===== src/rtl/imem_boot_ctrl_if.sv =====
// Loader stream, fetch port and status bundle for imem_boot_ctrl.
// Loader handshake: a byte moves on every rising edge where ld_valid && ld_ready; ld_data/ld_last
// are only meaningful while ld_valid is high, and ld_ready never depends on ld_valid.
interface imem_boot_ctrl_if #(
   parameter int AW = 6
);
   logic          ld_start;
   logic          ld_valid;
   logic [7:0]    ld_data;
   logic          ld_last;
   logic          ld_ready;
   logic          fetch_req;
   logic [31:0]   fetch_pc;
   logic          fetch_valid;
   logic [31:0]   fetch_instr;
   logic          stall;
   logic [AW:0]   load_count;
   logic [1:0]    err_code;

   modport master (
      output ld_start, ld_valid, ld_data, ld_last, fetch_req, fetch_pc,
      input  ld_ready, fetch_valid, fetch_instr, stall, load_count, err_code
   );

   modport slave (
      input  ld_start, ld_valid, ld_data, ld_last, fetch_req, fetch_pc,
      output ld_ready, fetch_valid, fetch_instr, stall, load_count, err_code
   );
endinterface


===== src/rtl/imem_boot_ctrl.sv =====
// Boot loader and registered 32-bit big-endian fetch port for a DEPTH-byte instruction store.
// The pipeline is stalled until a complete, word-aligned program has been loaded.
module imem_boot_ctrl #(
   parameter int DEPTH = 64,
   parameter int AW    = 6
) (
   input  logic               clk,
   input  logic               reset,
   imem_boot_ctrl_if.slave    bus,
   output logic [1:0]         dbg_state
);

   typedef enum logic [1:0] {
      IDLE  = 2'd0,
      LOAD  = 2'd1,
      RUN   = 2'd2,
      FAULT = 2'd3
   } state_t;

   localparam logic [AW-1:0] LAST_PTR = AW'(DEPTH - 1);

   state_t        state;
   state_t        state_n;
   logic [AW-1:0] ptr;
   logic [AW:0]   load_count;
   logic [AW:0]   count_inc;
   logic [1:0]    err_code;
   logic          fetch_valid;
   logic [31:0]   fetch_instr;
   logic [7:0]    mem [DEPTH];

   logic          accept;
   logic          fetch_take;
   logic          misaligned;
   logic          out_of_range;
   logic [31:0]   rd_word;

   assign count_inc = load_count + (AW+1)'(1);

   always_comb begin
      state_n      = state;
      accept       = (state == LOAD) && bus.ld_valid && !bus.ld_start;
      fetch_take   = (state == RUN) && bus.fetch_req;
      misaligned   = (bus.fetch_pc[1:0] != 2'b00);
      // 33-bit compare so a PC near 2^32 cannot wrap back into the loaded image.
      out_of_range = ({1'b0, bus.fetch_pc} + 33'd4) > {{(32-AW){1'b0}}, load_count};
      rd_word      = {mem[{bus.fetch_pc[AW-1:2], 2'd0}], mem[{bus.fetch_pc[AW-1:2], 2'd1}],
                      mem[{bus.fetch_pc[AW-1:2], 2'd2}], mem[{bus.fetch_pc[AW-1:2], 2'd3}]};
      if (bus.ld_start) begin
         state_n = LOAD;
      end else if (accept) begin
         if (bus.ld_last)
            state_n = (count_inc[1:0] == 2'b00) ? RUN : FAULT;
         else if (ptr == LAST_PTR)
            state_n = FAULT;
      end
   end

   always_ff @(posedge clk or posedge reset) begin
      if (reset) begin
         state       <= IDLE;
         ptr         <= '0;
         load_count  <= '0;
         err_code    <= 2'd0;
         fetch_valid <= 1'b0;
         fetch_instr <= 32'd0;
      end else begin
         state       <= state_n;
         fetch_valid <= fetch_take;
         if (fetch_take)
            fetch_instr <= (misaligned || out_of_range) ? 32'd0 : rd_word;
         if (bus.ld_start) begin
            ptr        <= '0;
            load_count <= '0;
            err_code   <= 2'd0;
         end else begin
            if (accept) begin
               ptr        <= ptr + AW'(1);
               load_count <= count_inc;
               if (state_n == FAULT)
                  err_code <= 2'd3;
            end
            if (fetch_take) begin
               if (misaligned)
                  err_code <= 2'd1;
               else if (out_of_range)
                  err_code <= 2'd2;
            end
         end
      end
   end

   // Store contents survive reset; they are simply unusable until a new load completes.
   always_ff @(posedge clk) begin
      if (accept)
         mem[ptr] <= bus.ld_data;
   end

   assign bus.ld_ready    = (state == LOAD);
   assign bus.stall       = (state != RUN);
   assign bus.fetch_valid = fetch_valid;
   assign bus.fetch_instr = fetch_instr;
   assign bus.load_count  = load_count;
   assign bus.err_code    = err_code;
   assign dbg_state       = state;

endmodule


===== src/flat_wrapper.sv =====
// flat-port wrapper written by rule: the top's interface ports become plain ports
module imem_boot_ctrl_flat 
#(
   parameter int DEPTH = 64,
   parameter int AW    = 6
)
  (clk, reset, dbg_state, bus_ld_start, bus_ld_valid, bus_ld_data, bus_ld_last, bus_fetch_req, bus_fetch_pc, bus_ld_ready, bus_fetch_valid, bus_fetch_instr, bus_stall, bus_load_count, bus_err_code);
  imem_boot_ctrl_if #(.AW(AW)) bus_i ();
  input  logic clk;
  input  logic reset;
  output logic [1:0] dbg_state;
  input wire logic [$bits(bus_i.ld_start)-1:0] bus_ld_start;
  input wire logic [$bits(bus_i.ld_valid)-1:0] bus_ld_valid;
  input wire logic [$bits(bus_i.ld_data)-1:0] bus_ld_data;
  input wire logic [$bits(bus_i.ld_last)-1:0] bus_ld_last;
  input wire logic [$bits(bus_i.fetch_req)-1:0] bus_fetch_req;
  input wire logic [$bits(bus_i.fetch_pc)-1:0] bus_fetch_pc;
  output wire logic [$bits(bus_i.ld_ready)-1:0] bus_ld_ready;
  output wire logic [$bits(bus_i.fetch_valid)-1:0] bus_fetch_valid;
  output wire logic [$bits(bus_i.fetch_instr)-1:0] bus_fetch_instr;
  output wire logic [$bits(bus_i.stall)-1:0] bus_stall;
  output wire logic [$bits(bus_i.load_count)-1:0] bus_load_count;
  output wire logic [$bits(bus_i.err_code)-1:0] bus_err_code;
  assign bus_i.ld_start = bus_ld_start;
  assign bus_i.ld_valid = bus_ld_valid;
  assign bus_i.ld_data = bus_ld_data;
  assign bus_i.ld_last = bus_ld_last;
  assign bus_i.fetch_req = bus_fetch_req;
  assign bus_i.fetch_pc = bus_fetch_pc;
  assign bus_ld_ready = bus_i.ld_ready;
  assign bus_fetch_valid = bus_i.fetch_valid;
  assign bus_fetch_instr = bus_i.fetch_instr;
  assign bus_stall = bus_i.stall;
  assign bus_load_count = bus_i.load_count;
  assign bus_err_code = bus_i.err_code;
  imem_boot_ctrl #(.DEPTH(DEPTH), .AW(AW)) u_core (.clk(clk), .reset(reset), .bus(bus_i), .dbg_state(dbg_state));
endmodule

===== config.mk =====
export PLATFORM = asap7
export DESIGN_NAME = imem_boot_ctrl_flat
export DESIGN_NICKNAME = d
export VERILOG_FILES = /design/src/rtl/imem_boot_ctrl_if.sv /design/src/rtl/imem_boot_ctrl.sv /design/src/flat_wrapper.sv
export SDC_FILE = /design/constraint.sdc
export NUM_CORES = 1
export LEC_CHECK = 0
export BUFFER_PORTS_ARGS = -buffer_cell BUFx2_ASAP7_75t_R
export CORE_ASPECT_RATIO = 0.7
export CORE_MARGIN = 0.75
export CORE_UTILIZATION = 62
export CORNER = WC
export DETAILED_ROUTE_END_ITERATION = 16
export PLACE_DENSITY = 0.81
export SETUP_SLACK_MARGIN = 2.0
export SYNTH_ARGS = -nofsm -noshare
export SYNTH_HDL_FRONTEND = slang
export SYNTH_SLANG_ARGS = --single-unit

===== constraint.sdc =====
# times in ps, capacitances in fF
create_clock -name clk -period 640 [get_ports clk]
set_input_delay 96 -clock clk [delete_from_list [all_inputs] [get_ports clk]]
set_output_delay 96 -clock clk [all_outputs]
set_load 1 [all_outputs]

==> results.md, run 1 <==
* Outcome: complete, no violations
* Pleak at 4870 nW
* Fraction of registers with async set or reset after synthesis at 8.90%
* MaxCap Viol Count at 0
* Num CTS Buffers at 29
* Global-route wire length before repair at 13300 um
* Clk sinks at 562
* Vias per inst at 8.19
* Worst setup EP type: flip-flop
* Die ar. at 725 um^2
* Synth warn at 1
* Synth area leaders: DFFHQNx1, AO21x1, NOR2x1
* Crit Path Category: flip-flop to flip-flop
* Grt ovf at 0
* Port Buffer Count at 91
* Worst r2r src: u_core.dbg_state[0]
* Nets at 3246
* Peak VDD IR at 0.00262 V
* Routability cong. at 0.621
* Yosys top cell area share at 37.3%
* Row count at 78
* Vias in the first global route at 24600
* Cell area power density at 3940 nW/um^2
* WL/cell at 2.54 um
* Syn Inst Count at 3212
* Post-DP HPWL at 5820 um
* Largest area contributor in the netlist: DFFHQNx1
* Data required, critical path at 768 ps
* Prevailing post-synth register cell: DFFHQNx1
* Drt first pass iters at 4
* Mapped cell area at 400 um^2
* Count of cell types in the netlist at 38
* Routed vias at 28000
* Tcrit/Tclk final at 97.7%
* Top-count cell post-synth: AO21x1
* DRT iter0 DRCs at 821
* Number of antenna-violating nets in the routed design at 0
* HP Class: input pin to flip-flop
* Final Critical Period at 625 ps
* WL M2 at 3300 um
* Drt total wl at 8690 um
* Finished Cell Area at 414 um^2
* Layout area overhead at 3.44%
* Post-synthesis register bit count at 562
* Hold Vio Cnt, Final at 0
* Worst-Skew Late Latency at 147 ps
* Post-route DRC at 0
* Share of cells above drive strength 1 at 20.5%
* H-tree levels at 1
* Antenna diodes at 0
* Critical path arrival at 753 ps
* Least-Margin Pin Slew at 262 ps
* Max-slew headroom at 18.1%
* Placed cell area at 402 um^2
* Slew Viols, Final at 0
* Clock root cell: BUFx8
* Critical path origin: u_core.dbg_state[0]
* Hold Startpoint: bus_fetch_pc[0]
* Sequential cell area fraction in the yosys report at 42.0%
* CTS tree: built
* Initial core utilization at 62.6%
* M3 WL at 3830 um
* RSZ-0062 raised after global routing: no
* Commonest cells post-synth: AO21x1, NOR2x1, DFFHQNx1, INVx1, BUFx2
* Die Ht at 22.8 um
* Die W at 31.9 um
* Clock skew at 18.1 ps
* Total track usage at 14.2%
* Worst-path clk slew at 27 ps
* Setup violators final at 0
* Clk buf depth at 3
* Core region area at 639 um^2
* Critical path launch point type: flip-flop
* M4 WL post-DR at 1460 um
* Max FO, Critical Path at 16
* Post-layout util at 64.8%
* Post-Syn Area per Cell at 0.125 um^2
* I/O Pins at 92
* FMAX at 1600 MHz
* Pin count of the biggest net entering global routing at 72
[final timing paths]
check	end	slack, ps	depth (start not counted)
worst max-delay path	u_core.mem[4][6]	15	8
worst min-delay path	u_core.bus.err_code[1]	6	4
worst max register to register	u_core.mem[4][6]	15	8
worst min register to register	u_core.bus.fetch_instr[3]	83	1
max in group asynchronous	u_core.bus.fetch_instr[27]	435	4
min in group asynchronous	u_core.dbg_state[0]	23	3
[where the power goes]
part	leakage (nW)	internal (mW)	switching (mW)
clock	239	0.276	0.278
sequential	1830	0.852	0.0236
combinational	2800	0.0953	0.101
total	4870	1.22	0.403
[timing repair]
action / CTS / global route
hold endpoints to repair: 17 / 0
gates resized for setup: 0 / 4
setup endpoints to repair: 0 / 26
setup buffers: 0 / 0
hold buffers: 3 / 0
[flip-flops by register name (all words and copies together) (netlist names)]
signal / flops
u_core.bus.err_code: 2
u_core.bus.fetch_instr: 32
u_core.bus.fetch_valid: 1
u_core.bus.load_count: 7
u_core.dbg_state: 2
u_core.mem: 512
u_core.ptr: 6
[metal layers]
metal	up-vias	GRT usage (%)
M7	-	0
M6	0	0
M5	2	1.19
M4	126	4.76
M3	2164	26.6
M2	15100	37.2
M1	10600	-
[final cells by class]
| type | count | area, um^2 |
|---|---|---|
| sequential | 562 | 168 |
| fill | 3120 | 225 |
| multi-input combinational | 2112 | 200 |
| clock buffer | 42 | 10.6 |
| inverter | 266 | 11.8 |
| tie | 50 | 2.19 |
| clock inverter | 10 | 1.05 |
| timing repair buffer | 179 | 14.7 |
| tap | 196 | 5.72 |
[placed cells by master, fill, tap and decap left out, types with 8 or more instances in the layout]
cell and instances:
AND2x2 131, NOR2x1 553, DFFASRHQNx1 50, OR2x2 8
OR4x1 8, OAI21x1 48, XNOR2x2 12, DFFHQNx1 512
TIEHIx1 50, AND5x1 11, NAND2x1 205, INVx3 8
BUFx2 141, AO21x1 600, OAI22x1 33, OR3x1 91
OA211x2 215, INVx1 261, BUFx3 21, OA21x2 38
OR5x1 8, BUFx16f 26, AND4x1 27, AOI21x1 10
AND3x1 81, BUFx6f 11
[critical path, cell delays in order (launching register included)]
cell and delay (ps):
DFFASRHQNx1 121, INVx1 42, AND3x1 76, AND3x1 63, AND3x2 76, AND4x1 63, BUFx2 78, NOR2x1 36
AO21x1 38
[cells by family (layout without fill, tap and decap cells)]
group	Yosys count	in the layout	synth area share, %
XOR/XNOR	19	19	0.761
buffers and inverters	537	497	8.06
AND/OR/NAND/NOR	1137	1137	25.3
flip-flops	562	562	42.0
AO/OA/AOI/OAI	956	956	23.8
other	1	50	0.0109
[metrics by stage]
| stage | hold WS, ps | total power, mW | setup slack, ps | TNS [ps] | cells |
|---|---|---|---|---|---|
| 6_report | 5.84 | 1.63 | 14.8 | 0 | 3417 |
| 4_1_cts | 1.66 | 1.63 | 2.87 | 0 | 3417 |
| 3_3_place_gp | 84.4 | 1.10 | -4.01 | -55.1 | 3362 |
| 5_1_grt | 3.26 | 1.66 | 10.2 | 0 | 3417 |
| 2_1_floorplan | 79.4 | 1.07 | 27.8 | 0 | 3261 |
| 3_5_place_dp | 83.7 | 1.10 | -9.39 | -195 | 3362 |
Power figures use the tool's default switching activity.
==> run 2: changes to the inputs <==
--- a/config.mk
+++ b/config.mk
@@ -13,2 +13,3 @@
 export DETAILED_ROUTE_END_ITERATION = 16
+export HOLD_SLACK_MARGIN = 5.0
 export PLACE_DENSITY = 0.81
--- a/constraint.sdc
+++ b/constraint.sdc
@@ -4,2 +4,2 @@
 set_output_delay 96 -clock clk [all_outputs]
-set_load 1 [all_outputs]
+set_load 0.5 [all_outputs]
==> results.md, run 2 (synthesized netlist as in run 1, its figures left out) <==
* Peak VDD IR at 0.00261 V
* Num CTS Buffers at 29
* Pin count of the biggest net entering global routing at 72
* Vias per inst at 8.15
* Layout Cells excl Fill at 3421
* Setup TNS at 0 ps
* Post-route DRC at 0
* Die W at 31.9 um
* Die Ht at 22.8 um
* Final Critical Period at 624 ps
* Seq. cell area at 168 um^2
* Vias in the first global route at 24600
* Layout area overhead at 3.51%
* Clk sinks at 562
* Max FO, Critical Path at 16
* Row count at 78
* Drt total wl at 8690 um
* FMAX at 1600 MHz
* Least-Margin Pin Slew at 256 ps
* Largest register by flop count: u_core.mem
* Port Buffer Count at 91
* MaxCap Viol Count at 0
* Core region area at 639 um^2
* H-tree levels at 1
* Clock skew at 17.9 ps
* Share of cells above drive strength 1 at 20.6%
* Initial core utilization at 62.6%
* Critical path launch point type: flip-flop
* Die ar. at 725 um^2
* Filler cells at 3119
* Tcrit/Tclk final at 97.6%
* Drt first pass iters at 6
* Worst-Skew Late Latency at 147 ps
* Most frequent cells in the layout: AO21x1, NOR2x1, DFFHQNx1
* RSZ-0062 raised after global routing: no
* Max-slew headroom at 19.9%
* Clock root cell: BUFx8
* Global-route wire length before repair at 13300 um
* WL/cell at 2.54 um
* Slew Viols, Final at 0
* Grt ovf at 0
* Cell area power density at 3940 nW/um^2
* Post-Place Cells at 3362
* Post-DP HPWL at 5820 um
* Multi-input logic area at 200 um^2
* Routed vias at 27900
* Routability cong. at 0.621
* Hold Vio Cnt, Final at 0
* Clk buf depth at 3
* Worst setup EP type: flip-flop
* I/O Pins at 92
* Data required, critical path at 767 ps
* Setup violators final at 0
* Worst-path clk slew at 26 ps
* Total track usage at 14.2%
* Largest regs: u_core.mem: 512 flops, u_core.bus.fetch_instr: 32 flops, u_core.bus.load_count: 7 flops
* Crit Path Category: flip-flop to flip-flop
* Number of antenna-violating nets in the routed design at 0
* HP Class: input pin to asynchronous set/reset pin
* Pleak at 4870 nW
* Nets at 3250
* Outcome: complete, no violations
* CTS tree: built
* Most common cell after layout, fill and taps aside: AO21x1
* Max reg flops at 512
* Antenna diodes at 0
* DRT iter0 DRCs at 780
* Critical path arrival at 752 ps
## run 2: changes by cell type in the layout (fill, tap and decap cells not counted)
cell   change
BUFx2      +4
## run 2: worst paths after layout
path,startpoint,slack (ps),cells after the start,endpoint
worst max-delay path,u_core.dbg_state[0],16,8,u_core.mem[4][6]
worst min-delay path,reset,20,3,u_core.dbg_state[0]
worst max register to register,u_core.dbg_state[0],16,8,u_core.mem[4][6]
worst min register to register,u_core.bus.fetch_instr[3],83,1,u_core.bus.fetch_instr[3]
max in group asynchronous,reset,438,4,u_core.bus.fetch_instr[27]
min in group clk,bus_fetch_pc[1],23,4,u_core.bus.err_code[0]
## run 2: final cells by class
cell class / count / area share [%]
multi-input cells: 2112 / 48.2
inverters: 266 / 2.84
tie cells: 50 / 0.528
flip-flops and latches: 562 / 40.6
repair buffers: 183 / 3.61
clock buffers: 42 / 2.56
well taps: 196 / 1.38
clock inverters: 10 / 0.253
## run 2: timing repair
action	CTS	global route
endpoints found under the hold margin	30	0
endpoints found under the setup margin	0	26
hold buffers	7	0
setup buffers	0	0
gates resized for setup	0	4
## run 2: worst max-delay path: stages (launching register included)
cell	delay (ps)
DFFASRHQNx1	121
INVx1	43
AND3x1	75
AND3x1	63
AND3x2	75
AND4x1	63
BUFx2	78
NOR2x1	36
AO21x1	39
## run 2: layer usage
layer | wire, um | share of wire [%] | global-route usage [%] | up-vias
M5 | 105 | 1.2 | 1.19 | 10
M1 | - | - | - | 10600
M4 | 1450 | 17 | 4.76 | 125
M2 | 3280 | 38 | 37.2 | 15000
M7 | 1 | 0.012 | 0 | -
M3 | 3840 | 44 | 26.6 | 2136
M6 | 7 | 0.081 | 0 | 2
## run 2: per-stage QoR
stage / setup WS [ps] / utilization, % / hold WS, ps / total power, mW / cell area, um^2
after floorplan: 27.8 / - / 79.4 / 1.07 / 402
after global placement: -4.01 / 62.9 / 84.4 / 1.10 / 402
after detailed placement: -9.39 / 62.9 / 83.7 / 1.10 / 402
after CTS: 2.87 / 64.8 / 18.3 / 1.63 / 414
after global routing: 10.3 / 64.8 / 20.1 / 1.66 / 414
final: 15.6 / 64.8 / 20.3 / 1.63 / 414
## run 2: power by group
group	internal, mW	switching [mW]
clock network	0.276	0.278
registers	0.852	0.0236
logic	0.0955	0.101
total	1.22	0.402
==> run 3: changes to the inputs <==
RECOVER_POWER = 25   (was default)
SKIP_LAST_GASP = 1   (was default)
==> results.md, run 3 (synthesized netlist as in run 1, its figures left out) <==
* Worst r2r dst: u_core.mem[4][6]
* Max-slew headroom at -24.8%
* Post-route DRC at 0
* Die ar. at 725 um^2
* Hold Vio Cnt, Final at 0
* Tcrit/Tclk final at 97.4%
* Critical path arrival at 751 ps
* Hold Startpoint: bus_fetch_pc[1]
* Combinational Power Share at 12.2%
* Worst setup EP type: flip-flop
* Worst-Skew Late Latency at 147 ps
* Finished Cell Area at 414 um^2
* Global-route wire length before repair at 13300 um
* Switching share of total power at 24.6%
* Filler cells at 3121
* Slowest-stage cell, CP: DFFASRHQNx1
* Worst Path Buf+Inv at 2
* Final setup margin at 16.7 ps
* Least-Margin Pin Slew at 399 ps
* Violated checks: max-slew violations
* Worst-path clk slew at 26 ps
* Initial core utilization at 62.6%
* Layout area overhead at 3.51%
* Vias per inst at 8.15
* Clock root cell: BUFx8
* WL/cell at 2.54 um
* Largest regs: u_core.mem: 512 flops, u_core.bus.fetch_instr: 32 flops, u_core.bus.load_count: 7 flops
* Post-layout util at 64.8%
* Pleak at 4870 nW
* H-tree levels at 1
* Row count at 78
* Vias in the first global route at 24600
* Cell area power density at 3940 nW/um^2
* Worst r2r src: u_core.dbg_state[0]
* MaxCap Viol Count at 0
* HP Class: input pin to flip-flop
* M3 WL at 3830 um
* Post-Place Cells at 3362
* CTS tree: built
* Hold Path Cell Cnt at 4
* Worst Reg-to-Reg Cells at 8
* Die W at 31.9 um
* Max reg flops at 512
* Crit Path Category: flip-flop to flip-flop
* Worst R2R Setup Slack at 17 ps
* Outcome: finished, violations left
* Power Internal at 1.22 mW
* Pin count of the biggest net entering global routing at 72
* Most common cell after layout, fill and taps aside: AO21x1
* Critical path launch point type: flip-flop
* Total track usage at 14.2%
* Largest register by flop count: u_core.mem
* Cell family with most CP delay: simple AND/OR/NAND/NOR gates
* I/O Pins at 92
* Antenna diodes at 0
* Slew Viols, Final at 63
* Grt ovf at 0
* Sequential share of power at 53.8%
* Tot Pwr at 1.63 mW
* Most frequent cells in the layout: AO21x1, NOR2x1, DFFHQNx1
* Drt total wl at 8680 um
* Data required, critical path at 768 ps
* RSZ-0062 raised after global routing: no
* M4 WL post-DR at 1450 um
* Max FO, Critical Path at 16
* Place WS at -9.39 ps
* Post-DP HPWL at 5820 um
* Port Buffer Count at 91
* Setup violators final at 0
* Crit path top cell by count: AND3x1
* Clk sinks at 562
* Core region area at 639 um^2
* Nets at 3250
* WL M2 at 3280 um
* Die Ht at 22.8 um
* Clk buf depth at 3
* Sw Pwr at 0.402 mW
* Peak VDD IR at 0.00261 V
* Final Critical Period at 623 ps
* CP peak stage delay at 121 ps
* Drt first pass iters at 6
* Clock skew at 17.7 ps
* Clk pwr share at 33.9%
* Critical path, cell by cell: INVx1, AND3x1, AND3x1, AND3x2, AND4x1, BUFx2, NOR2x1, AO21x1
* Worst Hold End: u_core.bus.err_code[0]
* Number of antenna-violating nets in the routed design at 0
* Placed cell area at 402 um^2
* Layout Cells excl Fill at 3421
* DRT iter0 DRCs at 830
* Share of cells above drive strength 1 at 20.6%
* Num CTS Buffers at 29
* Routability cong. at 0.621
* FMAX at 1600 MHz
* Routed vias at 27900
[run 3: cell types whose count changed in the layout (fill, tap and decap cells not counted)]
| cell | change |
|---|---|
| INVx1 | +1 |
| BUFx3 | -1 |
| INVx2 | -1 |
| BUFx2 | +1 |
[run 3: worst max path at each step]
stage	to	startpoint	cells after the start	slack, ps
after CTS	u_core.mem[4][4]	u_core.dbg_state[0]	8	3
after global routing	u_core.mem[4][6]	u_core.dbg_state[0]	8	10
final	u_core.mem[4][6]	u_core.dbg_state[0]	8	17
after floorplan	u_core.bus.fetch_instr[0]	bus_fetch_pc[3]	10	28
after detailed placement	u_core.bus.fetch_instr[8]	bus_fetch_pc[2]	9	-9
after global placement	u_core.bus.fetch_instr[31]	bus_fetch_pc[2]	9	-4
[run 3: cell type report]
type	instances	area [um^2]	share of cell area (%)
flip-flops and latches	562	168	40.6
multi-input cells	2112	200	48.2
clock inverters	10	1.05	0.253
repair buffers	183	14.9	3.61
well taps	196	5.72	1.38
tie cells	50	2.19	0.528
inverters	266	11.8	2.84
clock buffers	42	10.6	2.56
[run 3: layer usage]
layer / share of wire, % / GRT usage (%) / vias up
M1: - / - / 10600
M3: 44 / 26.6 / 2151
M4: 17 / 4.76 / 139
M2: 38 / 37.2 / 15000
M5: 1.3 / 1.19 / 10
M7: 0.012 / 0 / -
M6: 0.10 / 0 / 2
[run 3: power by group through the flow]
stage,Clock [mW],Combinational [mW],Sequential [mW]
3_5_place_dp,0,0.196,0.904
4_1_cts,0.552,0.198,0.878
5_1_grt,0.576,0.208,0.879
3_3_place_gp,0,0.194,0.903
6_report,0.553,0.199,0.878
2_1_floorplan,0,0.167,0.901
[run 3: repair_timing]
item                       in CTS  in global routing
hold buffers                    7                  0
hold endpoints to repair       30                  0
setup endpoints to repair       0                 26
setup buffers                   0                  0
gates resized for setup         0                  4
[run 3: worst min-delay path, stage by stage]
cell and delay, ps:
BUFx2 31, OAI21x1 23, OAI21x1 14, AO21x1 27
[run 3: metrics by stage]
stage | hold slack (ps) | TNS [ps]
finish | 23.4 | 0
global placement | 84.4 | -55.1
CTS | 18.3 | 0
global route | 20.1 | 0
detailed placement | 83.7 | -195
floorplan | 79.4 | 0
